This run uses the IHP SG13G2 PDK with a modified .lib file. The gates' delay, capacitance and power values were changed, so the results differ from those of the original IHP SG13G2. The other PDK files (.lef, .gds, wire RC) are unchanged.

--- src/rtl/segment_chase_decoder_if.sv ---
// segment_chase_decoder_if: segment lines in, decoded chase state out
//   master: drives seg_in, observes the decoded outputs
//   slave : the decoder (samples seg_in, drives the decoded outputs)
//   seg_in      raw segment lines a..g (bit i = segment i)
//   pos         decoded chase position 0..7
//   pos_valid   decoder locked
//   dir         1 = position increments, 0 = decrements
//   brightest   brightest segment of last window (7 = none)
//   step_pulse  one-cycle pulse per legal step
//   step_err    one-cycle pulse per illegal jump
//   step_period clk cycles between the last two legal steps
interface segment_chase_decoder_if #(
  parameter int PERIOD_WIDTH = 16
);
  logic [6:0] seg_in;
  logic [2:0] pos;
  logic pos_valid;
  logic dir;
  logic [2:0] brightest;
  logic step_pulse;
  logic step_err;
  logic [PERIOD_WIDTH-1:0] step_period;
  modport master (
    output seg_in,
    input pos, pos_valid, dir, brightest, step_pulse, step_err, step_period
  );
  modport slave (
    input seg_in,
    output pos, pos_valid, dir, brightest, step_pulse, step_err, step_period
  );
endinterface

--- src/rtl/segment_chase_decoder.sv ---
// segment_chase_decoder: measures per-segment PWM duty over fixed windows, picks the
// brightest segment and tracks the figure-eight chase position, direction and step period.
//   clk      clock
//   reset_n  asynchronous reset, active-low
//   bus      segment_chase_decoder_if.slave (seg_in in, decoded chase state out)
// Optional feature: define CHASE_PERIOD_EN to build the step period counter;
// otherwise step_period is tied to 0.
module segment_chase_decoder #(
  parameter int WINDOW_WIDTH = 8,
  parameter int THRESHOLD = 8,
  parameter int COMMON_ANODE = 1,
  parameter int PERIOD_WIDTH = 16
) (
  input logic clk,
  input logic reset_n,
  segment_chase_decoder_if.slave bus
);
  // windows shorter than 32 cycles scale the count up instead of down
  localparam int SH_L = WINDOW_WIDTH >= 5 ? 0 : 5 - WINDOW_WIDTH;
  localparam int SH_R = WINDOW_WIDTH >= 5 ? WINDOW_WIDTH - 5 : 0;
  localparam logic [4:0] THR = 5'(THRESHOLD);
  localparam logic [2:0] SEG_OF_POS [8] = '{3'd0, 3'd1, 3'd6, 3'd4, 3'd3, 3'd2, 3'd6, 3'd5};
  // segment 6 is ambiguous (positions 2 and 6); its entry is never read
  localparam logic [2:0] POS_OF_SEG [8] = '{3'd0, 3'd1, 3'd5, 3'd4, 3'd3, 3'd7, 3'd2, 3'd0};
  typedef enum logic {UNLOCKED, LOCKED} lock_t;
  function automatic logic [4:0] quant(input logic [WINDOW_WIDTH:0] c);
    logic [WINDOW_WIDTH+5:0] w;
    w = ({5'b0, c} << SH_L) >> SH_R;
    return (|w[WINDOW_WIDTH+5:5]) ? 5'd31 : w[4:0];
  endfunction
  logic [6:0] sync1, sync2, lvl;
  logic [WINDOW_WIDTH-1:0] win_cnt;
  logic window_end, duty_new, bright_new;
  logic [WINDOW_WIDTH:0] cnt [7];
  logic [4:0] duty_q [7];
  logic [4:0] best_duty;
  logic [2:0] best, bright, prev_bright;
  lock_t state, state_n;
  logic [2:0] pos_q, pos_n, pos_inc, pos_dec;
  logic dir_q, dir_n, pulse_q, pulse_n, err_q, err_n;
  logic [PERIOD_WIDTH-1:0] period_q;
  assign lvl = (COMMON_ANODE != 0) ? ~sync2 : sync2;
  assign window_end = &win_cnt;
  assign pos_inc = pos_q + 3'd1;
  assign pos_dec = pos_q - 3'd1;
  // the sample taken on the window_end cycle seeds the next window's count
  always_ff @(posedge clk or negedge reset_n) begin
    if (!reset_n) begin
      sync1 <= '0;
      sync2 <= '0;
      win_cnt <= '0;
      duty_new <= 1'b0;
      bright_new <= 1'b0;
      bright <= 3'd7;
      prev_bright <= 3'd7;
      for (int i = 0; i < 7; i++) begin
        cnt[i] <= '0;
        duty_q[i] <= '0;
      end
    end else begin
      sync1 <= bus.seg_in;
      sync2 <= sync1;
      win_cnt <= win_cnt + 1'b1;
      duty_new <= window_end;
      bright_new <= duty_new;
      for (int i = 0; i < 7; i++) begin
        cnt[i] <= window_end ? {{WINDOW_WIDTH{1'b0}}, lvl[i]} : cnt[i] + {{WINDOW_WIDTH{1'b0}}, lvl[i]};
        if (window_end) duty_q[i] <= quant(cnt[i]);
      end
      if (duty_new) begin
        bright <= best;
        prev_bright <= bright;
      end
    end
  end
  // strict '>' keeps the lowest index on ties
  always_comb begin
    best = 3'd7;
    best_duty = '0;
    for (int i = 0; i < 7; i++)
      if (duty_q[i] >= THR && (best == 3'd7 || duty_q[i] > best_duty)) begin
        best = 3'(i);
        best_duty = duty_q[i];
      end
  end
  always_ff @(posedge clk or negedge reset_n) begin
    if (!reset_n) begin
      state <= UNLOCKED;
      pos_q <= 3'd0;
      dir_q <= 1'b0;
      pulse_q <= 1'b0;
      err_q <= 1'b0;
    end else begin
      state <= state_n;
      pos_q <= pos_n;
      dir_q <= dir_n;
      pulse_q <= pulse_n;
      err_q <= err_n;
    end
  end
  // a step is legal when the neighbouring position maps to the new brightest segment
  always_comb begin
    state_n = state;
    pos_n = pos_q;
    dir_n = dir_q;
    pulse_n = 1'b0;
    err_n = 1'b0;
    if (bright_new && bright == 3'd7) state_n = UNLOCKED;
    else if (bright_new && bright != prev_bright) begin
      if (state == UNLOCKED) begin
        if (bright != 3'd6) begin
          state_n = LOCKED;
          pos_n = POS_OF_SEG[bright];
        end
      end else if (SEG_OF_POS[pos_inc] == bright) begin
        pos_n = pos_inc;
        dir_n = 1'b1;
        pulse_n = 1'b1;
      end else if (SEG_OF_POS[pos_dec] == bright) begin
        pos_n = pos_dec;
        dir_n = 1'b0;
        pulse_n = 1'b1;
      end else begin
        err_n = 1'b1;
        if (bright == 3'd6) state_n = UNLOCKED;
        else pos_n = POS_OF_SEG[bright];
      end
    end
  end
`ifdef CHASE_PERIOD_EN
  logic [PERIOD_WIDTH-1:0] period_cnt;
  always_ff @(posedge clk or negedge reset_n) begin
    if (!reset_n) begin
      period_cnt <= '0;
      period_q <= '0;
    end else begin
      period_cnt <= pulse_n ? PERIOD_WIDTH'(1) : (&period_cnt ? period_cnt : period_cnt + 1'b1);
      if (pulse_n) period_q <= period_cnt;
    end
  end
`else
  assign period_q = {PERIOD_WIDTH{1'b0}};
`endif
  always_comb begin
    bus.pos = pos_q;
    bus.pos_valid = state == LOCKED;
    bus.dir = dir_q;
    bus.brightest = bright;
    bus.step_pulse = pulse_q;
    bus.step_err = err_q;
    bus.step_period = period_q;
  end
endmodule

--- src/flat_wrapper.sv ---
// flat-port wrapper written by rule: the top's interface ports become plain ports
module segment_chase_decoder_flat 
#(
  parameter int WINDOW_WIDTH = 8,
  parameter int THRESHOLD = 8,
  parameter int COMMON_ANODE = 1,
  parameter int PERIOD_WIDTH = 16
)
  (clk, reset_n, bus_seg_in, bus_pos, bus_pos_valid, bus_dir, bus_brightest, bus_step_pulse, bus_step_err, bus_step_period);
  segment_chase_decoder_if #(.PERIOD_WIDTH(PERIOD_WIDTH)) bus_i ();
  input logic clk;
  input logic reset_n;
  input wire logic [$bits(bus_i.seg_in)-1:0] bus_seg_in;
  output wire logic [$bits(bus_i.pos)-1:0] bus_pos;
  output wire logic [$bits(bus_i.pos_valid)-1:0] bus_pos_valid;
  output wire logic [$bits(bus_i.dir)-1:0] bus_dir;
  output wire logic [$bits(bus_i.brightest)-1:0] bus_brightest;
  output wire logic [$bits(bus_i.step_pulse)-1:0] bus_step_pulse;
  output wire logic [$bits(bus_i.step_err)-1:0] bus_step_err;
  output wire logic [$bits(bus_i.step_period)-1:0] bus_step_period;
  assign bus_i.seg_in = bus_seg_in;
  assign bus_pos = bus_i.pos;
  assign bus_pos_valid = bus_i.pos_valid;
  assign bus_dir = bus_i.dir;
  assign bus_brightest = bus_i.brightest;
  assign bus_step_pulse = bus_i.step_pulse;
  assign bus_step_err = bus_i.step_err;
  assign bus_step_period = bus_i.step_period;
  segment_chase_decoder #(.WINDOW_WIDTH(WINDOW_WIDTH), .THRESHOLD(THRESHOLD), .COMMON_ANODE(COMMON_ANODE), .PERIOD_WIDTH(PERIOD_WIDTH)) u_core (.clk(clk), .reset_n(reset_n), .bus(bus_i));
endmodule
--- config.mk ---
export PLATFORM = ihp-sg13g2
export DESIGN_NAME = segment_chase_decoder_flat
export DESIGN_NICKNAME = d
export VERILOG_FILES = /design/src/rtl/segment_chase_decoder_if.sv /design/src/rtl/segment_chase_decoder.sv /design/src/flat_wrapper.sv
export SDC_FILE = /design/constraint.sdc
export NUM_CORES = 1
export LEC_CHECK = 0
export ABC_AREA = 1
export BUFFER_PORTS_ARGS = -buffer_cell sg13g2_buf_2
export CAP_MARGIN = 20
export CORE_AREA = 30 30 238 241
export DETAILED_ROUTE_END_ITERATION = 10
export DIE_AREA = 0 0 268 271
export LIB_FILES = /design/modified/sg13g2_stdcell_typ_1p20V_25C.lib
export PLACE_DENSITY = 0.47
export SYNTH_ARGS = -nofsm -noshare
export SYNTH_HDL_FRONTEND = slang
export SYNTH_SLANG_ARGS = --single-unit
--- constraint.sdc ---
create_clock -name clk -period 6.8 [get_ports clk]
set_clock_uncertainty 0.15 [all_clocks]
set_input_delay 0.68 -clock clk [delete_from_list [all_inputs] [get_ports clk]]
set_output_delay 0.68 -clock clk [all_outputs]
set_load 0.03 [all_outputs]
--- ihp-sg13g2_excerpts/config.mk ---
# Some lines of ihp-sg13g2/config.mk
# The design's config.mk overrides what is set with ?=.
export DONT_USE_CELLS += \
sg13g2_lgcp_1 \
sg13g2_sighold \
sg13g2_slgcp_1 \
sg13g2_dfrbp_2
export MIN_ROUTING_LAYER    ?= Metal2
export MAX_ROUTING_LAYER    ?= Metal5
--- ihp-sg13g2_excerpts/tech.lef ---
# Some lines of ihp-sg13g2/lef/sg13g2_tech.lef
LAYER Metal1
  TYPE ROUTING ;
  DIRECTION HORIZONTAL ;
  PITCH 0.42 ;
  WIDTH 0.16 ;
END Metal1
LAYER Metal2
  TYPE ROUTING ;
  DIRECTION VERTICAL ;
  PITCH 0.48 ;
  WIDTH 0.20 ;
END Metal2
LAYER Metal3
  TYPE ROUTING ;
  DIRECTION HORIZONTAL ;
  PITCH 0.42 ;
  WIDTH 0.20 ;
END Metal3
LAYER Metal4
  TYPE ROUTING ;
  DIRECTION VERTICAL ;
  PITCH 0.48 ;
  WIDTH 0.20 ;
END Metal4
LAYER Metal5
  TYPE ROUTING ;
  DIRECTION HORIZONTAL ;
  PITCH 0.42 ;
  WIDTH 0.20 ;
END Metal5
# Some lines of ihp-sg13g2/lef/sg13g2_stdcell.lef
SITE CoreSite
  CLASS CORE ;
  SIZE 0.48 BY 3.78 ;
END CoreSite
--- ihp-sg13g2_excerpts/setRC.tcl ---
# Some lines of ihp-sg13g2/setRC.tcl
# kohm/um and pF/um, for estimates until the routed wires are extracted.
set_layer_rc -layer Metal2 -resistance 2.53519E-03 -capacitance 1.69121E-04
set_layer_rc -layer Metal3 -resistance 1.54329E-03 -capacitance 1.82832E-04
set_layer_rc -layer Metal4 -resistance 6.31424E-04 -capacitance 1.66454E-04
set_layer_rc -layer Metal5 -resistance 6.84051E-04 -capacitance 8.57431E-05
set_wire_rc -signal -resistance 2.07259E-03 -capacitance 1.73072E-04
set_wire_rc -clock -resistance 2.48603E-03 -capacitance 1.44812E-04
--- ihp-sg13g2_excerpts/modified/cells.lib ---
/* modified .lib: these are not the original PDK's values */
/* An excerpt, not the whole library; the values are the modified ones that the flow read. It holds,
   for a selection of cell families, the type with the most instances after synthesis (run 1). It
   also covers part of the worst setup path after synthesis (run 1). Delay tables are given for some
   arcs of that path, cut to the rows and columns near its slews and loads. Where several tables fit
   an arc's edges, the slowest sets its delay; tables that set no delay on this path are left out.
   The other tables are samples, cut to their first index points. Everything else is left out. */
/* /design/modified/sg13g2_stdcell_typ_1p20V_25C.lib (modified) */
library (sg13g2_stdcell_typ_1p20V_25C) {
  delay_model : table_lookup;
  capacitive_load_unit (1,pf);
  leakage_power_unit : "1pW";
  time_unit : "1ns";
  voltage_unit : "1V";
  nom_voltage : 1.2;
  power_lut_template (POWER_7x7ds1) {
    variable_1 : input_transition_time;
    variable_2 : total_output_net_capacitance;
  }
  lu_table_template (TIMING_DELAY_7x7ds1) {
    variable_1 : input_net_transition;
    variable_2 : total_output_net_capacitance;
  }
  power_lut_template (passive_POWER_7x1ds1) {
    variable_1 : input_transition_time;
  }
  cell (sg13g2_a21o_1) {
    area : 12.7008;
    cell_leakage_power : 150.381;
    pin (X) {
      direction : "output";
      function : "((A1*A2)+B1)";
    }
    pin (A1) {
      direction : "input";
      capacitance : 0.00222842;
      rise_capacitance : 0.00222218;
      fall_capacitance : 0.00223466;
    }
    pin (A2) {
      direction : "input";
      capacitance : 0.00230202;
      rise_capacitance : 0.00233814;
      fall_capacitance : 0.00226589;
    }
    pin (B1) {
      direction : "input";
      capacitance : 0.00215794;
      rise_capacitance : 0.00221069;
      fall_capacitance : 0.00210519;
    }
  }
  cell (sg13g2_a21oi_2) {
    area : 14.5152;
    pin (Y) {
      direction : "output";
      function : "!((A1*A2)+B1)";
      timing () {
        related_pin : "A1";
        timing_sense : negative_unate;
        timing_type : combinational;
        cell_rise (TIMING_DELAY_7x7ds1) {
          index_1 ("0.0186, 0.0966");
          index_2 ("0.001, 0.0468, 0.078");
          values ( \
            "0.0580573, 0.242787, 0.365843", \
            "0.0915251, 0.286814, 0.410496" \
          );
        }
      }
    }
    pin (A1) {
      direction : "input";
      capacitance : 0.00476669;
      rise_capacitance : 0.00472165;
      fall_capacitance : 0.00481173;
    }
    pin (A2) {
      direction : "input";
      capacitance : 0.00498583;
      rise_capacitance : 0.00506052;
      fall_capacitance : 0.00491114;
    }
    pin (B1) {
      direction : "input";
      capacitance : 0.00462489;
      rise_capacitance : 0.00474095;
      fall_capacitance : 0.00450882;
    }
  }
  cell (sg13g2_and2_1) {
    area : 9.072;
    cell_leakage_power : 110.088;
    pin (X) {
      direction : "output";
      function : "(A*B)";
      timing () {
        related_pin : "A";
        timing_sense : positive_unate;
        timing_type : combinational;
        cell_rise (TIMING_DELAY_7x7ds1) {
          index_1 ("0.0186, 0.0966, 0.174");
          index_2 ("0.001, 0.0234, 0.039");
          values ( \
            "0.0954684, 0.194518, 0.25745", \
            "0.141822, 0.242273, 0.305096", \
            "0.17224, 0.273881, 0.337029" \
          );
        }
      }
    }
    pin (A) {
      direction : "input";
      capacitance : 0.00190692;
      rise_capacitance : 0.00190828;
      fall_capacitance : 0.00190556;
    }
    pin (B) {
      direction : "input";
      capacitance : 0.00190209;
      rise_capacitance : 0.00194212;
      fall_capacitance : 0.00186206;
    }
  }
  cell (sg13g2_buf_1) {
    area : 7.2576;
    cell_leakage_power : 130.174;
    pin (X) {
      direction : "output";
      function : "A";
    }
    pin (A) {
      direction : "input";
      capacitance : 0.00203705;
      rise_capacitance : 0.00206346;
      fall_capacitance : 0.00201065;
    }
  }
  cell (sg13g2_buf_4) {
    area : 14.5152;
    pin (X) {
      direction : "output";
      function : "A";
      timing () {
        related_pin : "A";
        timing_sense : positive_unate;
        timing_type : combinational;
        cell_rise (TIMING_DELAY_7x7ds1) {
          index_1 ("0.0186, 0.0966, 0.174");
          index_2 ("0.001, 0.0936");
          values ( \
            "0.0744058, 0.153796", \
            "0.11819, 0.198822", \
            "0.149172, 0.232401" \
          );
        }
      }
    }
    pin (A) {
      direction : "input";
      capacitance : 0.00333193;
      rise_capacitance : 0.00347328;
      fall_capacitance : 0.0031906;
    }
  }
  cell (sg13g2_dfrbpq_1) {
    area : 48.9888;
    cell_leakage_power : 724.933;
    pin (Q) {
      direction : "output";
      function : "IQ";
      timing () {
        related_pin : "CLK";
        timing_sense : non_unate;
        timing_type : rising_edge;
        cell_rise (TIMING_DELAY_7x7ds1) {
          index_1 ("0.0186, 0.0966");
          index_2 ("0.001, 0.0234");
          values ( \
            "0.286051, 0.405447", \
            "0.354806, 0.475255" \
          );
        }
      }
    }
    pin (CLK) {
      direction : "input";
      capacitance : 0.00207726;
      rise_capacitance : 0.00222701;
      fall_capacitance : 0.00190255;
      internal_power () {
        rise_power (passive_POWER_7x1ds1) {
          index_1 ("0.0186, 0.0966");
          values ( \
            "0.0157969, 0.0152445" \
          );
        }
      }
    }
    pin (D) {
      direction : "input";
      capacitance : 0.00106471;
      rise_capacitance : 0.00105715;
      fall_capacitance : 0.00107229;
    }
    pin (RESET_B) {
      direction : "input";
      capacitance : 0.00381499;
      rise_capacitance : 0.00382244;
      fall_capacitance : 0.00380879;
    }
    ff (IQ,IQN) {
      clear : "RESET_B'";
      clocked_on : "CLK";
      next_state : "D";
    }
  }
  cell (sg13g2_inv_1) {
    area : 5.4432;
    cell_leakage_power : 92.6147;
    pin (Y) {
      direction : "output";
      function : "!(A)";
    }
    pin (A) {
      direction : "input";
      capacitance : 0.00235131;
      rise_capacitance : 0.00239374;
      fall_capacitance : 0.00230888;
    }
  }
  cell (sg13g2_inv_2) {
    area : 7.2576;
    pin (Y) {
      direction : "output";
      function : "!(A)";
      timing () {
        related_pin : "A";
        timing_sense : negative_unate;
        timing_type : combinational;
        cell_fall (TIMING_DELAY_7x7ds1) {
          index_1 ("0.0186, 0.0966, 0.174");
          index_2 ("0.001, 0.0468, 0.078");
          values ( \
            "0.0287226, 0.118967, 0.176219", \
            "0.056802, 0.194633, 0.257366", \
            "0.0713173, 0.250975, 0.324716" \
          );
        }
      }
    }
    pin (A) {
      direction : "input";
      capacitance : 0.0046534;
      rise_capacitance : 0.00473665;
      fall_capacitance : 0.00457015;
    }
  }
  cell (sg13g2_nand2_1) {
    area : 7.2576;
    cell_leakage_power : 95.0574;
    pin (Y) {
      direction : "output";
      function : "!(A*B)";
      timing () {
        related_pin : "A";
        timing_sense : negative_unate;
        timing_type : combinational;
        cell_fall (TIMING_DELAY_7x7ds1) {
          index_1 ("0.0186, 0.0966");
          index_2 ("0.001, 0.0234");
          values ( \
            "0.0343702, 0.141522", \
            "0.0603416, 0.188783" \
          );
        }
      }
      internal_power () {
        related_pin : "B";
        rise_power (POWER_7x7ds1) {
          index_1 ("0.0186, 0.0966, 0.174");
          index_2 ("0.001, 0.0234, 0.039");
          values ( \
            "0.00218669, 0.00235208, 0.00232441", \
            "0.00201568, 0.00219948, 0.00220531", \
            "0.0021461, 0.00213035, 0.00217195" \
          );
        }
      }
    }
    pin (A) {
      direction : "input";
      capacitance : 0.00253962;
      rise_capacitance : 0.00257632;
      fall_capacitance : 0.00250291;
    }
    pin (B) {
      direction : "input";
      capacitance : 0.00262075;
      rise_capacitance : 0.00272451;
      fall_capacitance : 0.00251698;
    }
  }
  cell (sg13g2_nor2_1) {
    area : 7.2576;
    cell_leakage_power : 107.801;
    pin (Y) {
      direction : "output";
      function : "!(A+B)";
      timing () {
        related_pin : "A";
        timing_sense : negative_unate;
        timing_type : combinational;
        cell_rise (TIMING_DELAY_7x7ds1) {
          index_1 ("0.0186, 0.0966");
          index_2 ("0.001, 0.0234, 0.039");
          values ( \
            "0.0763452, 0.314709, 0.478107", \
            "0.119411, 0.371353, 0.5353" \
          );
        }
      }
    }
    pin (A) {
      direction : "input";
      capacitance : 0.00212848;
      rise_capacitance : 0.00210853;
      fall_capacitance : 0.00214843;
    }
    pin (B) {
      direction : "input";
      capacitance : 0.00204334;
      rise_capacitance : 0.00209494;
      fall_capacitance : 0.00199174;
    }
  }
  cell (sg13g2_o21ai_1) {
    area : 9.072;
    cell_leakage_power : 130.439;
    pin (Y) {
      direction : "output";
      function : "!((A1+A2)*B1)";
      timing () {
        related_pin : "B1";
        timing_sense : negative_unate;
        timing_type : combinational;
        when : "(!A1 * A2)";
        cell_rise (TIMING_DELAY_7x7ds1) {
          index_1 ("0.0186, 0.0966");
          index_2 ("0.001, 0.0234");
          values ( \
            "0.0364337, 0.14437", \
            "0.0694889, 0.204686" \
          );
        }
      }
      internal_power () {
        related_pin : "B1";
        rise_power (POWER_7x7ds1) {
          index_1 ("0.0186, 0.0966, 0.174");
          index_2 ("0.001, 0.0234, 0.039");
          values ( \
            "0.00233029, 0.00303695, 0.00302646", \
            "0.00211926, 0.00271218, 0.0027658", \
            "0.00232328, 0.00251313, 0.00270076" \
          );
        }
      }
    }
    pin (A1) {
      direction : "input";
      capacitance : 0.00276467;
      rise_capacitance : 0.00284063;
      fall_capacitance : 0.00268871;
    }
    pin (A2) {
      direction : "input";
      capacitance : 0.00273929;
      rise_capacitance : 0.00289258;
      fall_capacitance : 0.002586;
    }
    pin (B1) {
      direction : "input";
      capacitance : 0.0026319;
      rise_capacitance : 0.00270569;
      fall_capacitance : 0.0025581;
    }
  }
  cell (sg13g2_tielo) {
    area : 7.2576;
    cell_leakage_power : 72.31;
    pin (L_LO) {
      direction : "output";
      function : "0";
    }
  }
  cell (sg13g2_xnor2_1) {
    area : 14.5152;
    cell_leakage_power : 268.778;
    pin (Y) {
      direction : "output";
      function : "!(A^B)";
      timing () {
        related_pin : "A";
        timing_sense : non_unate;
        timing_type : combinational;
        cell_rise (TIMING_DELAY_7x7ds1) {
          index_1 ("0.0186, 0.0966");
          index_2 ("0.001, 0.0234");
          values ( \
            "0.0761545, 0.260981", \
            "0.114713, 0.306016" \
          );
        }
      }
    }
    pin (A) {
      direction : "input";
      capacitance : 0.00455365;
      rise_capacitance : 0.00458053;
      fall_capacitance : 0.00452677;
    }
    pin (B) {
      direction : "input";
      capacitance : 0.00412153;
      rise_capacitance : 0.00413878;
      fall_capacitance : 0.00410428;
    }
  }
}
Results with the modified .lib:
Use of the excerpt's cells after synthesis (run 1) --
Cells by type:
- inv_1 | number 157, total area 854.6 µm²
- dfrbpq_1 | number 135, total area 6613.5 µm²
- nand2_1 | number 127, total area 921.7 µm²
- o21ai_1 | number 110, total area 997.9 µm²
- nor2_1 | number 43, total area 312.1 µm²
- buf_1 | number 38, total area 275.8 µm²
- xnor2_1 | number 23, total area 333.8 µm²
- inv_2 | number 13, total area 94.3 µm²
- a21o_1 | number 10, total area 127.0 µm²
- buf_4 | number 5, total area 72.6 µm²
- a21oi_2 | number 2, total area 29.0 µm²
- and2_1 | number 1, total area 9.1 µm²
- tielo | number 1, total area 7.3 µm²
- other types (16) | number 213, total area 2159.0 µm²
- total | number 878, total area 12807.7 µm²

Slew, load and delay along the worst setup path after synthesis (run 1) --
OpenSTA, ideal clock, no wires.
Start of the path: path kind register to register, clock arrival at the launching flip-flop 0.0000 ns
Arc by arc:
- dfrbpq_1 | arc CLK to Q, edge in and out rise to rise, input transition 0.0000 ns, output load 0.0156 pF, cell delay 0.3473 ns, arrival at the output 0.3473 ns
- buf_16 | arc A to X, edge in and out rise to rise, input transition 0.1340 ns, output load 0.0331 pF, cell delay 0.1175 ns, arrival at the output 0.4648 ns
- inv_8 | arc A to Y, edge in and out rise to fall, input transition 0.0290 ns, output load 0.0075 pF, cell delay 0.0333 ns, arrival at the output 0.4982 ns
- nand2_2 | arc B to Y, edge in and out fall to rise, input transition 0.0187 ns, output load 0.0171 pF, cell delay 0.0545 ns, arrival at the output 0.5527 ns
- nand2_2 | arc A to Y, edge in and out rise to fall, input transition 0.0593 ns, output load 0.0120 pF, cell delay 0.0745 ns, arrival at the output 0.6272 ns
- nand2_2 | arc A to Y, edge in and out fall to rise, input transition 0.0616 ns, output load 0.0026 pF, cell delay 0.0381 ns, arrival at the output 0.6652 ns
- nand2_1 | arc A to Y, edge in and out rise to fall, input transition 0.0304 ns, output load 0.0046 pF, cell delay 0.0559 ns, arrival at the output 0.7211 ns
- inv_2 | arc A to Y, edge in and out fall to rise, input transition 0.0460 ns, output load 0.0026 pF, cell delay 0.0432 ns, arrival at the output 0.7644 ns
- nand2_1 | arc A to Y, edge in and out rise to fall, input transition 0.0305 ns, output load 0.0048 pF, cell delay 0.0573 ns, arrival at the output 0.8216 ns
- nand2_2 | arc A to Y, edge in and out fall to rise, input transition 0.0477 ns, output load 0.0050 pF, cell delay 0.0387 ns, arrival at the output 0.8603 ns
- nand2_2 | arc A to Y, edge in and out rise to fall, input transition 0.0354 ns, output load 0.0174 pF, cell delay 0.0796 ns, arrival at the output 0.9399 ns
- nand2_2 | arc A to Y, edge in and out fall to rise, input transition 0.0844 ns, output load 0.0152 pF, cell delay 0.0717 ns, arrival at the output 1.0116 ns
- (+33 left out)
- nand2_2 | arc A to Y, edge in and out fall to rise, input transition 0.0359 ns, output load 0.0050 pF, cell delay 0.0351 ns, arrival at the output 3.1206 ns
- nand2_2 | arc A to Y, edge in and out rise to fall, input transition 0.0429 ns, output load 0.0076 pF, cell delay 0.0566 ns, arrival at the output 3.1772 ns
- o21ai_1 | arc B1 to Y, edge in and out fall to rise, input transition 0.0447 ns, output load 0.0035 pF, cell delay 0.0604 ns, arrival at the output 3.2376 ns
- buf_4 | arc A to X, edge in and out rise to rise, input transition 0.1066 ns, output load 0.0181 pF, cell delay 0.1371 ns, arrival at the output 3.3747 ns
- nand3_1 | arc A to Y, edge in and out rise to fall, input transition 0.0408 ns, output load 0.0046 pF, cell delay 0.0837 ns, arrival at the output 3.4584 ns
- inv_2 | arc A to Y, edge in and out fall to rise, input transition 0.0795 ns, output load 0.0047 pF, cell delay 0.0617 ns, arrival at the output 3.5201 ns
- nand3_1 | arc A to Y, edge in and out rise to fall, input transition 0.0476 ns, output load 0.0026 pF, cell delay 0.0720 ns, arrival at the output 3.5922 ns
- o21ai_1 | arc B1 to Y, edge in and out fall to rise, input transition 0.0594 ns, output load 0.0047 pF, cell delay 0.0741 ns, arrival at the output 3.6663 ns
- inv_2 | arc A to Y, edge in and out rise to fall, input transition 0.1276 ns, output load 0.0025 pF, cell delay 0.0677 ns, arrival at the output 3.7340 ns
- nand2_1 | arc B to Y, edge in and out fall to rise, input transition 0.0462 ns, output load 0.0050 pF, cell delay 0.0548 ns, arrival at the output 3.7888 ns
- nand2_2 | arc A to Y, edge in and out rise to fall, input transition 0.0444 ns, output load 0.0145 pF, cell delay 0.0757 ns, arrival at the output 3.8645 ns
- a21oi_2 | arc A1 to Y, edge in and out fall to rise, input transition 0.0668 ns, output load 0.0011 pF, cell delay 0.0790 ns, arrival at the output 3.9435 ns
At the end point: data arrival time 3.9435 ns, required time 6.4170 ns, slack 2.4736 ns

Results with the modified .lib:
==> flow_metrics.py, run 1 <==
metrics = {
    "run_status": {
        "status": "finished with violations",
        "failed_checks": "fanout limit",
    },
    "timing": {
        "finalCritPeriodShare": 0.7678,
        "drv_fanout": 1,
        "max_freq_mhz": 191.5,
        "worstMarginPinSlew_ps": 447.0,
        "setup_viol": 0,
        "setup_tns_ps": 0,
        "hold_violations": 0,
        "slew_violations": 0,
        "rsz0062_at_grt": "no",
        "slew_headroom": 0.8217,
        "post-route-min-period_ps": 5221,
    },
    "cells_and_area": {
        "drive_above_1_share": 0.1510,
        "layout.nets": 971,
        "num_antenna_cells": 0,
        "postLayoutCellArea_sq_um": 14540,
        "fill_cells": 2860,
        "area_growth_pct": 13.56,
        "final_util": 0.3374,
    },
    "yosys": {
        "ys_ff_latch": 135,
        "synth.largest_area_cell": "dfrbpq_1",
        "synth_top_area_share": 0.5164,
        "synth_area_sq_um": 12810,
        "ys_types": 29,
        "netlist_instances": 878,
        "syn_avg_cell_area_sq_um": 14.59,
        "ys_seq_area_frac": 0.5164,
        "synth_area_leaders": "dfrbpq_1, o21ai_1, nand2_1",
        "synth_warnings": 1,
    },
    "placement": {
        "gp_congestion": 0.4759,
        "dpl_cell_area_sq_um": 12990,
        "hpwl_microns": 14680,
        "io_buffers": 18,
    },
    "clock_network": {
        "holdBufCountCts": 0,
        "cts.sinks": 135,
        "postCtsSetupBuffers": 0,
        "numCtsBuffers": 49,
        "clk_pin_slew_ps": 20,
        "clockBufferDepth": 3,
        "cts-resized-gates": 0,
        "htree_levels": 5,
        "clk_latency_ps": 370,
        "cts_tree": "built",
        "clock_tree.root_cell": "buf_8",
    },
    "global_routing": {
        "grt_pass1_wl_microns": 32360,
        "grt_max_degree": 17,
        "grt_overflow": 0,
        "antenna_found_initial": 0,
        "first_global_vias": 5542,
        "grtUsageTotal": 0.03684,
    },
    "pwr": {
        "p_clk_frac": 0.391,
        "p_comb_frac": 0.062,
        "p_seq_frac": 0.547,
        "p_int_uw": 3018,
        "p_sw_uw": 394.1,
        "switching_share": 0.1154,
        "powerDensity_nw_per_um2": 234.8,
        "ir_drop_mv": 19.87,
        "power.leakage_uw": 2.323,
    },
    "critical_path": {
        "r2r-start": "u_core.duty_q[34]",
        "crit_fanout": 7,
        "crit_path_start": "u_core.duty_q[34]",
        "r2r-end": "u_core.bus.brightest[0]",
        "slowest_stage": "dfrbpq_1",
        "critPathRequiredTime_ps": 6780,
        "worst_path_most_repeated_cell": "nand2_2",
        "critPathCapture": "u_core.bus.brightest[0]",
        "critPathKind": "reg2reg",
        "cpPeakStageDelay_ps": 490,
        "reg2reg_depth": 48,
        "start_kind": "register",
        "reg2reg_slack_ps": 1580,
        "worst_ep_arrival_time_ps": 5200,
        "endpoint_kind": "register",
    },
    "die": {
        "dieArea_sq_um": 72630,
        "ios": 35,
        "start_util": 0.2971,
        "rows": 55,
        "taps": 0,
        "die_w_microns": 268,
        "core_sq_um": 43110,
        "die_y_microns": 271,
    },
    "routing": {
        "viasPerCell": 5.373,
        "wl_per_cell_microns": 20.12,
        "first_pass_iters": 4,
        "drt_iter0_drc": 164,
        "routed_wirelength_microns": 19450,
        "dr_total_vias": 5196,
        "drc": 0,
        "postRouteAntennaNets": 0,
    },
    "worst_hold_path": {
        "hold_class": "reg2reg",
    },
    "flow_run": {
        "max_cap_viol_count": 0,
    },
}
-- area by class of cell --
cell class / count / area (sq um) / share of cell area
Inverter: 172 / 978.0 / 0.06724
Sequential cell: 135 / 6613 / 0.4547
Tie cell: 16 / 116.1 / 0.007984
Clock buffer: 56 / 1555 / 0.1069
Multi-Input combinational cell: 525 / 4792 / 0.3295
Timing Repair Buffer: 63 / 489.9 / 0.03368
-- Yosys cell counts, drive strengths merged --
cell and count:
tielo 1, nand2 184, o21ai 110, a21o 10, and2 1, nor2 45, nand3 90, nand2b 33
nand3b 3, xor2 4, dfrbpq 135, buf 45, xnor2 23, a21oi 12, nor2b 4, nand4 2
inv 172, a22oi 4
-- routing by layer --
layer	global-route usage	vias to the layer above	wire, microns
Metal4	0	0	147
Metal5	0	-	0
Metal3	0.06283	28	8854
Metal1	-	2981	-
Metal2	0.08698	2187	10450
-- flip-flops by register name, indices dropped and copies added (netlist names), 3 cells and up --
register              cells
u_core.duty_q            35
u_core.sync2              7
u_core.cnt               63
u_core.prev_bright        3
u_core.win_cnt            8
u_core.sync1              7
u_core.bus.brightest      3
u_core.bus.pos            3
-- how the worst min path moves through the flow --
stage                          from         endpoint  slack [ps]  cells past startpoint
detailed placement  u_core.sync1[0]  u_core.sync2[0]         190                      0
global route        u_core.sync1[0]  u_core.sync2[0]         210                      0
floorplan           u_core.sync1[0]  u_core.sync2[0]         190                      0
finish              u_core.sync1[0]  u_core.sync2[0]         200                      0
CTS                 u_core.sync1[0]  u_core.sync2[0]         210                      0
global placement    u_core.sync1[2]  u_core.sync2[2]         190                      0
-- cell usage in the layout (no fill, tap or decap), drive strengths merged --
| master | instances |
|---|---|
| nand2b | 33 |
| tielo | 16 |
| o21ai | 110 |
| nor2 | 45 |
| dfrbpq | 135 |
| nor2b | 4 |
| nand2 | 184 |
| inv | 172 |
| and2 | 1 |
| nand3 | 90 |
| buf | 119 |
| a21oi | 12 |
| xor2 | 4 |
| nand4 | 2 |
| a21o | 10 |
| a22oi | 4 |
| nand3b | 3 |
| xnor2 | 23 |
-- power groups by stage --
stage	registers (uW)	logic [uW]	clock network [uW]
after detailed placement	1880	214	0
after floorplan	1860	179	0
final	1870	213	1330
after CTS	1870	216	1350
after global routing	1880	250	1390
after global placement	1880	209	0
-- worst max-delay path, delay by kind of cell, from the launching register on --
kind | cells | cell delay (ps)
DFF | 1 | 490
buffers and inverters | 6 | 400
AOI/OAI and AO/OA | 6 | 1040
and+or+nand+nor | 36 | 2900
-- metrics by stage --
stage               total power [uW]  setup slack [ps]  hold WS [ps]  cells
finish                          3415              1579         204.1    967
global route                    3524             881.8         213.7    967
CTS                             3437              1512         205.3    967
detailed placement              2096              1588         192.3    911
global placement                2090              1644         194.2    911
floorplan                       2042              2474         190.8    893
-- cells by family (layout without fill, tap and decap cells) --
family / count (synthesis) / after routing / synth area share
XOR/XNOR: 27 / 27 / 0.03060
AND/OR/NAND/NOR: 362 / 362 / 0.2430
other: 1 / 16 / 0.0005667
buffers and inverters: 217 / 291 / 0.1089
flip-flops: 135 / 135 / 0.5164
AO/OA/AOI/OAI: 136 / 136 / 0.1006
No activity file was read; power rests on OpenSTA's default activity.
==> run 2: changes to the inputs <==
Settings changed: ABC_AREA 1 to 0, CORE_AREA 30 30 238 241 to 30 30 244 247, DIE_AREA 0 0 268 271 to 0 0 274 277.
Clock period 6.8 ns to 5.4 ns, I/O delays scaled along.
Results with the modified .lib:
==> run 2 against run 1 <==
The run still ends with fanout limit unresolved. Via count grew 13%. Final area up 6.5%. Total power rose by 25%. Clock power grew 27%. Combinational power increased by 9.4%. Sequential power is 26% higher. Final cell count grew 1.6%. First-iteration DRC count up 43%. Die area up 4.5%. Critical path type unchanged.
==> flow_metrics.py, run 2 <==
metrics = {
    "critical_path": {
        "endpoint_kind": "register",
        "cpPeakStageDelay_ps": 420,
        "path_buf_inv": 5,
        "cp_top_family": "simple AND/OR/NAND/NOR gates",
        "start_kind": "register",
        "path_cells": "buf_1 > and2_1 > a22oi_1 > a221oi_1 > or3_1 > a221oi_1 > buf_2 > o21ai_1 > a22oi_1 > or4_1 > and3_2 > o21ai_1 > and2_2 > buf_2 > nand4_1 > nand3_1 > a221oi_1 > buf_2 > or2_1 > a221oi_1 > buf_2 > a21o_1 > and3_1",
        "r2r-start": "u_core.duty_q[33]",
        "critPathKind": "reg2reg",
        "crit_fanout": 7,
        "worst_ep_arrival_time_ps": 5050,
        "crit_path_start": "u_core.duty_q[33]",
        "slowest_stage": "or4_1",
        "critPathRequiredTime_ps": 5400,
    },
    "global_routing": {
        "grt.metal3_usage": 0.06593,
        "use_metal4": 0,
        "antenna_found_initial": 0,
        "grt_pass1_wl_microns": 36680,
        "metal2_usage": 0.09698,
        "busiest_layer": "Metal2",
        "first_global_vias": 5986,
        "grtUsageTotal": 0.03991,
        "grt_overflow": 0,
        "grt_max_degree": 17,
    },
    "clock_network": {
        "cts.sinks": 135,
        "clk_latency_ps": 380,
        "numCtsBuffers": 49,
        "cts_tree": "built",
        "htree_levels": 5,
        "clk_pin_slew_ps": 30,
        "clockBufferDepth": 3,
        "clock_tree.root_cell": "buf_8",
    },
    "routing": {
        "first_pass_iters": 4,
        "routed_wirelength_microns": 22650,
        "dr_total_vias": 5897,
        "postRouteAntennaNets": 0,
        "viasPerCell": 6.005,
        "wl_per_cell_microns": 23.07,
        "drt_iter0_drc": 234,
        "drc": 0,
    },
    "timing": {
        "slew_headroom": 0.7831,
        "post-route-min-period_ps": 5049,
        "setup_viol": 0,
        "max_freq_mhz": 198.0,
        "holdWs_ps": 127.2,
        "finalCritPeriodShare": 0.9351,
        "worstMarginPinSlew_ps": 544.0,
        "hold_violations": 0,
        "drv_fanout": 1,
        "slew_violations": 0,
    },
    "die": {
        "taps": 0,
        "die_w_microns": 274,
        "rows": 57,
        "die_y_microns": 277,
        "dieArea_sq_um": 75900,
        "start_util": 0.2954,
        "ios": 35,
        "core_sq_um": 46020,
    },
    "pwr": {
        "power.leakage_uw": 2.479,
        "powerDensity_nw_per_um2": 275.8,
        "ir_drop_mv": 3.896,
    },
    "cells_and_area": {
        "largest_reg_flops": 63,
        "drive_above_1_share": 0.09267,
        "final_cell_mix": "dfrbpq_1, o21ai_1, nor2_1",
        "final_common_cell": "dfrbpq_1",
        "area_growth_pct": 13.93,
        "regMostFlops": "u_core.cnt",
        "layout.nets": 986,
        "instances_no_fill": 982,
        "num_antenna_cells": 0,
        "largestRegisters": "u_core.cnt: 63 flops, u_core.duty_q: 35 flops, u_core.win_cnt: 8 flops",
    },
    "run_status": {
        "failed_checks": "fanout limit",
        "status": "finished with violations",
    },
    "yosys": {
        "ys_types": 35,
        "synth_warnings": 1,
        "netlist_instances": 883,
        "synth.largest_area_cell": "dfrbpq_1",
        "syn_avg_cell_area_sq_um": 15.40,
        "synth_top_area_share": 0.4864,
        "ys_ff_latch": 135,
        "synth_area_leaders": "dfrbpq_1, o21ai_1, nor2_1",
        "synthFlopType": "dfrbpq_1",
        "yosysMostFrequentCell": "dfrbpq_1",
        "synth.cells.most_frequent": "dfrbpq_1, o21ai_1, nor2_1, buf_1, nand2_1",
        "synth_area_sq_um": 13600,
        "ys_seq_area_frac": 0.4864,
    },
    "placement": {
        "dp_cells": 902,
        "io_buffers": 18,
        "hpwl_microns": 16870,
        "gp_congestion": 0.4818,
    },
    "worst_hold_path": {
        "hold_class": "in2reg",
        "hp-start": "bus_seg_in[1]",
    },
    "flow_run": {
        "max_cap_viol_count": 0,
    },
}
## run 2: routing by layer
| metal | part of all wire | vias to the layer above | wire length (microns) |
|---|---|---|---|
| Metal5 | 0 | - | 0 |
| Metal4 | 0.014 | 0 | 325 |
| Metal3 | 0.46 | 53 | 10340 |
| Metal2 | 0.53 | 2633 | 11980 |
| Metal1 | - | 3211 | - |
## run 2: final timing paths
| path | to | slack (ps) | depth (start not counted) |
|---|---|---|---|
| max reg2reg | u_core.bus.brightest[1] | 350 | 23 |
| max in group asynchronous | u_core.bus.pos[2] | 3810 | 5 |
| max | u_core.bus.brightest[1] | 350 | 23 |
| min reg2reg | u_core.sync2[0] | 200 | 0 |
| min in group asynchronous | u_core.win_cnt[1] | 340 | 1 |
| min | u_core.sync1[1] | 130 | 1 |
## run 2: area by class of cell
class / count / area [sq um]
Timing Repair Buffer: 103 / 794.7
Clock buffer: 56 / 1555
Tie cell: 16 / 116.1
Sequential cell: 135 / 6619
Fill cell: 3014 / 30530
Multi-Input combinational cell: 612 / 6078
Inverter: 60 / 328.4
## run 2: what timing repair did
item / in CTS / in global routing
resized for setup: 0 / 11
endpoints found under the setup margin: 1 / 3
pin swaps: 2 / 18
cloned: 0 / 0
hold buffers: 0 / 0
setup buffers: 2 / 22
## run 2: power by group
group	switching, uW	internal (uW)	total, uW
clock	322	1360	1690
combinational	84.2	148	233
sequential	71.4	2280	2350
total	478	3790	4270
## run 2: through the flow
stage / setup TNS, ps / instance area (sq um) / power, uW / setup slack (ps) / util
2_1_floorplan: 0 / 13710 / 2546 / 713.1 / -
3_3_place_gp: 0 / 13710 / 2600 / 80.35 / 0.2979
3_5_place_dp: -47.91 / 13710 / 2603 / -47.91 / 0.2979
4_1_cts: 0 / 15280 / 4298 / 3.141 / 0.3320
5_1_grt: -20.18 / 15490 / 4395 / -20.18 / 0.3366
6_report: 0 / 15490 / 4273 / 350.7 / 0.3366
## run 2: worst register-to-register path, stage delays in order, from the launching register on
cell,delay [ps]
dfrbpq_1,380
buf_1,180
and2_1,180
a22oi_1,140
a221oi_1,280
or3_1,270
a221oi_1,130
buf_2,140
o21ai_1,190
a22oi_1,180
or4_1,420
and3_2,220
o21ai_1,270
and2_2,270
buf_2,110
nand4_1,180
nand3_1,90
a221oi_1,110
buf_2,120
or2_1,160
a221oi_1,190
buf_2,140
a21o_1,150
and3_1,170
## run 2: logic make-up (layout without fill, tap and decap cells)
family / count (synthesis) / count (layout) / synth area share
compound gates: 201 / 201 / 0.1458
xor+xnor: 76 / 76 / 0.08113
buf+inv: 135 / 219 / 0.06832
flops: 135 / 135 / 0.4864
mux: 5 / 5 / 0.006672
other cells: 1 / 16 / 0.0005338
simple gates: 330 / 330 / 0.2111
==> run 3: changes to the inputs <==
Settings changed: CORE_AREA 30 30 244 247 to 30 30 218 221, DIE_AREA 0 0 274 277 to 0 0 248 251, PLACE_DENSITY 0.47 to 0.58.
Clock period 5.4 ns to 4.9 ns, I/O delays scaled along.
Results with the modified .lib:
==> run 3 against run 2 <==
Die area fell by 18%. Final cell count rose by 4.2%. Critical path depth rose by 3. Final area rose by 2.4%. The run still ends with fanout limit unresolved. Largest power group unchanged. Setup slack got worse by 340 ps.
==> flow_metrics.py, run 3 (synthesis gave the netlist of run 2 again) <==
metrics = {
    "die": {
        "die_y_microns": 251,
        "ios": 35,
        "taps": 0,
        "die_w_microns": 248,
        "dieArea_sq_um": 62250,
        "core_sq_um": 35470,
        "rows": 50,
        "start_util": 0.3833,
    },
    "cells_and_area": {
        "seqCellArea_sq_um": 6623,
        "area_growth_pct": 16.65,
        "postLayoutCellArea_sq_um": 15860,
        "num_antenna_cells": 0,
        "final_cell_mix": "dfrbpq_1, o21ai_1, buf_1",
        "instances_no_fill": 1023,
        "regMostFlops": "u_core.cnt",
        "largestRegisters": "u_core.cnt: 63 flops, u_core.duty_q: 35 flops, u_core.win_cnt: 8 flops",
        "largest_reg_flops": 63,
        "final_common_cell": "dfrbpq_1",
        "multi_input_area_sq_um": 6095,
        "fill_cells": 2145,
        "layout.nets": 1027,
        "drive_above_1_share": 0.09873,
    },
    "placement": {
        "gp_congestion": 0.4830,
        "io_buffers": 18,
        "hpwl_microns": 16590,
        "dpl_cell_area_sq_um": 14050,
        "dp_cells": 948,
    },
    "routing": {
        "drc": 0,
        "viasPerCell": 6.003,
        "drt_iter0_drc": 257,
        "routed_wirelength_microns": 22080,
        "first_pass_iters": 5,
        "wl_per_cell_microns": 21.59,
        "postRouteAntennaNets": 0,
        "dr_total_vias": 6141,
    },
    "clock_network": {
        "numCtsBuffers": 49,
        "clockBufferDepth": 3,
        "htree_levels": 5,
        "clk_latency_ps": 370,
        "clk_pin_slew_ps": 20,
        "cts.sinks": 135,
        "cts_tree": "built",
        "clock_tree.root_cell": "buf_8",
    },
    "critical_path": {
        "critPathKind": "reg2reg",
        "crit_fanout": 4,
        "worst_ep_arrival_time_ps": 4890,
        "start_kind": "register",
        "endpoint_kind": "register",
        "critPathRequiredTime_ps": 4900,
        "reg2reg_depth": 26,
    },
    "timing": {
        "hold_violations": 0,
        "post-route-min-period_ps": 4885,
        "max_freq_mhz": 204.7,
        "rsz0062_at_grt": "yes",
        "slew_violations": 0,
        "holdWs_ps": 82.78,
        "worstMarginPinSlew_ps": 385.1,
        "setup_viol": 0,
        "slew_headroom": 0.8464,
        "drv_fanout": 1,
        "finalCritPeriodShare": 0.9970,
    },
    "pwr": {
        "power.leakage_uw": 1.643,
        "ir_drop_mv": 8.378,
        "powerDensity_nw_per_um2": 296.2,
    },
    "global_routing": {
        "grt_max_degree": 17,
        "antenna_found_initial": 0,
        "grt_pass1_wl_microns": 36940,
        "grt_overflow": 0,
        "grtUsageTotal": 0.04868,
        "first_global_vias": 6280,
    },
    "run_status": {
        "status": "finished with violations",
        "failed_checks": "fanout limit",
    },
    "worst_hold_path": {
        "hold_class": "in2reg",
        "hold_depth": 1,
    },
    "flow_run": {
        "max_cap_viol_count": 0,
    },
}
[run 3: timing repair]
item	4_1_cts	5_1_grt
gates resized for setup	4	21
hold endpoints to repair	0	0
hold buffers	0	0
endpoints found under the setup margin	3	3
pin swaps	8	21
setup buffers	3	17
[run 3: per-stage QoR]
stage / setup WS, ps / power, uW / util / setup TNS (ps)
after floorplan: 213.1 / 2806 / - / 0
after global placement: 9.493 / 2861 / 0.3960 / 0
after detailed placement: -170.9 / 2867 / 0.3960 / -386.5
after CTS: 21.15 / 4723 / 0.4410 / 0
after global routing: -372.7 / 4834 / 0.4472 / -1048
final: 14.88 / 4699 / 0.4472 / 0
[run 3: final cells by class]
| cell class | count | share of cell area |
|---|---|---|
| repair buffers | 144 | 0.07229 |
| inverters | 60 | 0.02059 |
| flip-flops and latches | 135 | 0.4175 |
| multi-input cells | 612 | 0.3842 |
| clock buffers | 56 | 0.09803 |
| tie cells | 16 | 0.007321 |
[run 3: worst paths after layout]
kind | endpoint | start | slack (ps)
min in group asynchronous | u_core.sync1[2] | reset_n | 270
max in group asynchronous | u_core.duty_q[18] | reset_n | 3220
hold reg to reg | u_core.sync2[0] | u_core.sync1[0] | 200
setup reg to reg | u_core.bus.brightest[1] | u_core.duty_q[26] | 10
setup / recovery | u_core.bus.brightest[1] | u_core.duty_q[26] | 10
hold / removal | u_core.sync1[5] | bus_seg_in[5] | 80
[run 3: layer usage]
| layer | wire, microns | global-route usage |
|---|---|---|
| Metal5 | 0 | 0 |
| Metal4 | 472 | 0 |
| Metal3 | 9843 | 0.08028 |
| Metal2 | 11770 | 0.1186 |
[run 3: critical path, stage by stage, from the launching register on]
cell	delay, ps
dfrbpq_2	340
nor2b_1	190
o21ai_1	160
buf_1	110
and4_1	120
nor4_2	280
a221oi_1	180
buf_2	140
buf_8	80
o21ai_1	140
buf_2	130
a21oi_2	70
or4_1	420
buf_2	120
a21oi_2	90
o21ai_1	180
a21o_1	240
a221oi_1	210
buf_2	140
buf_8	80
nand2_2	60
o21ai_1	230
o21ai_1	160
a221oi_1	210
buf_2	140
or3_1	130
and3_1	180
[run 3: power breakdown]
group | switching (uW) | internal [uW]
Combinational | 93.1 | 163
Sequential | 79.8 | 2520
Clock | 346 | 1500
Total | 519 | 4180
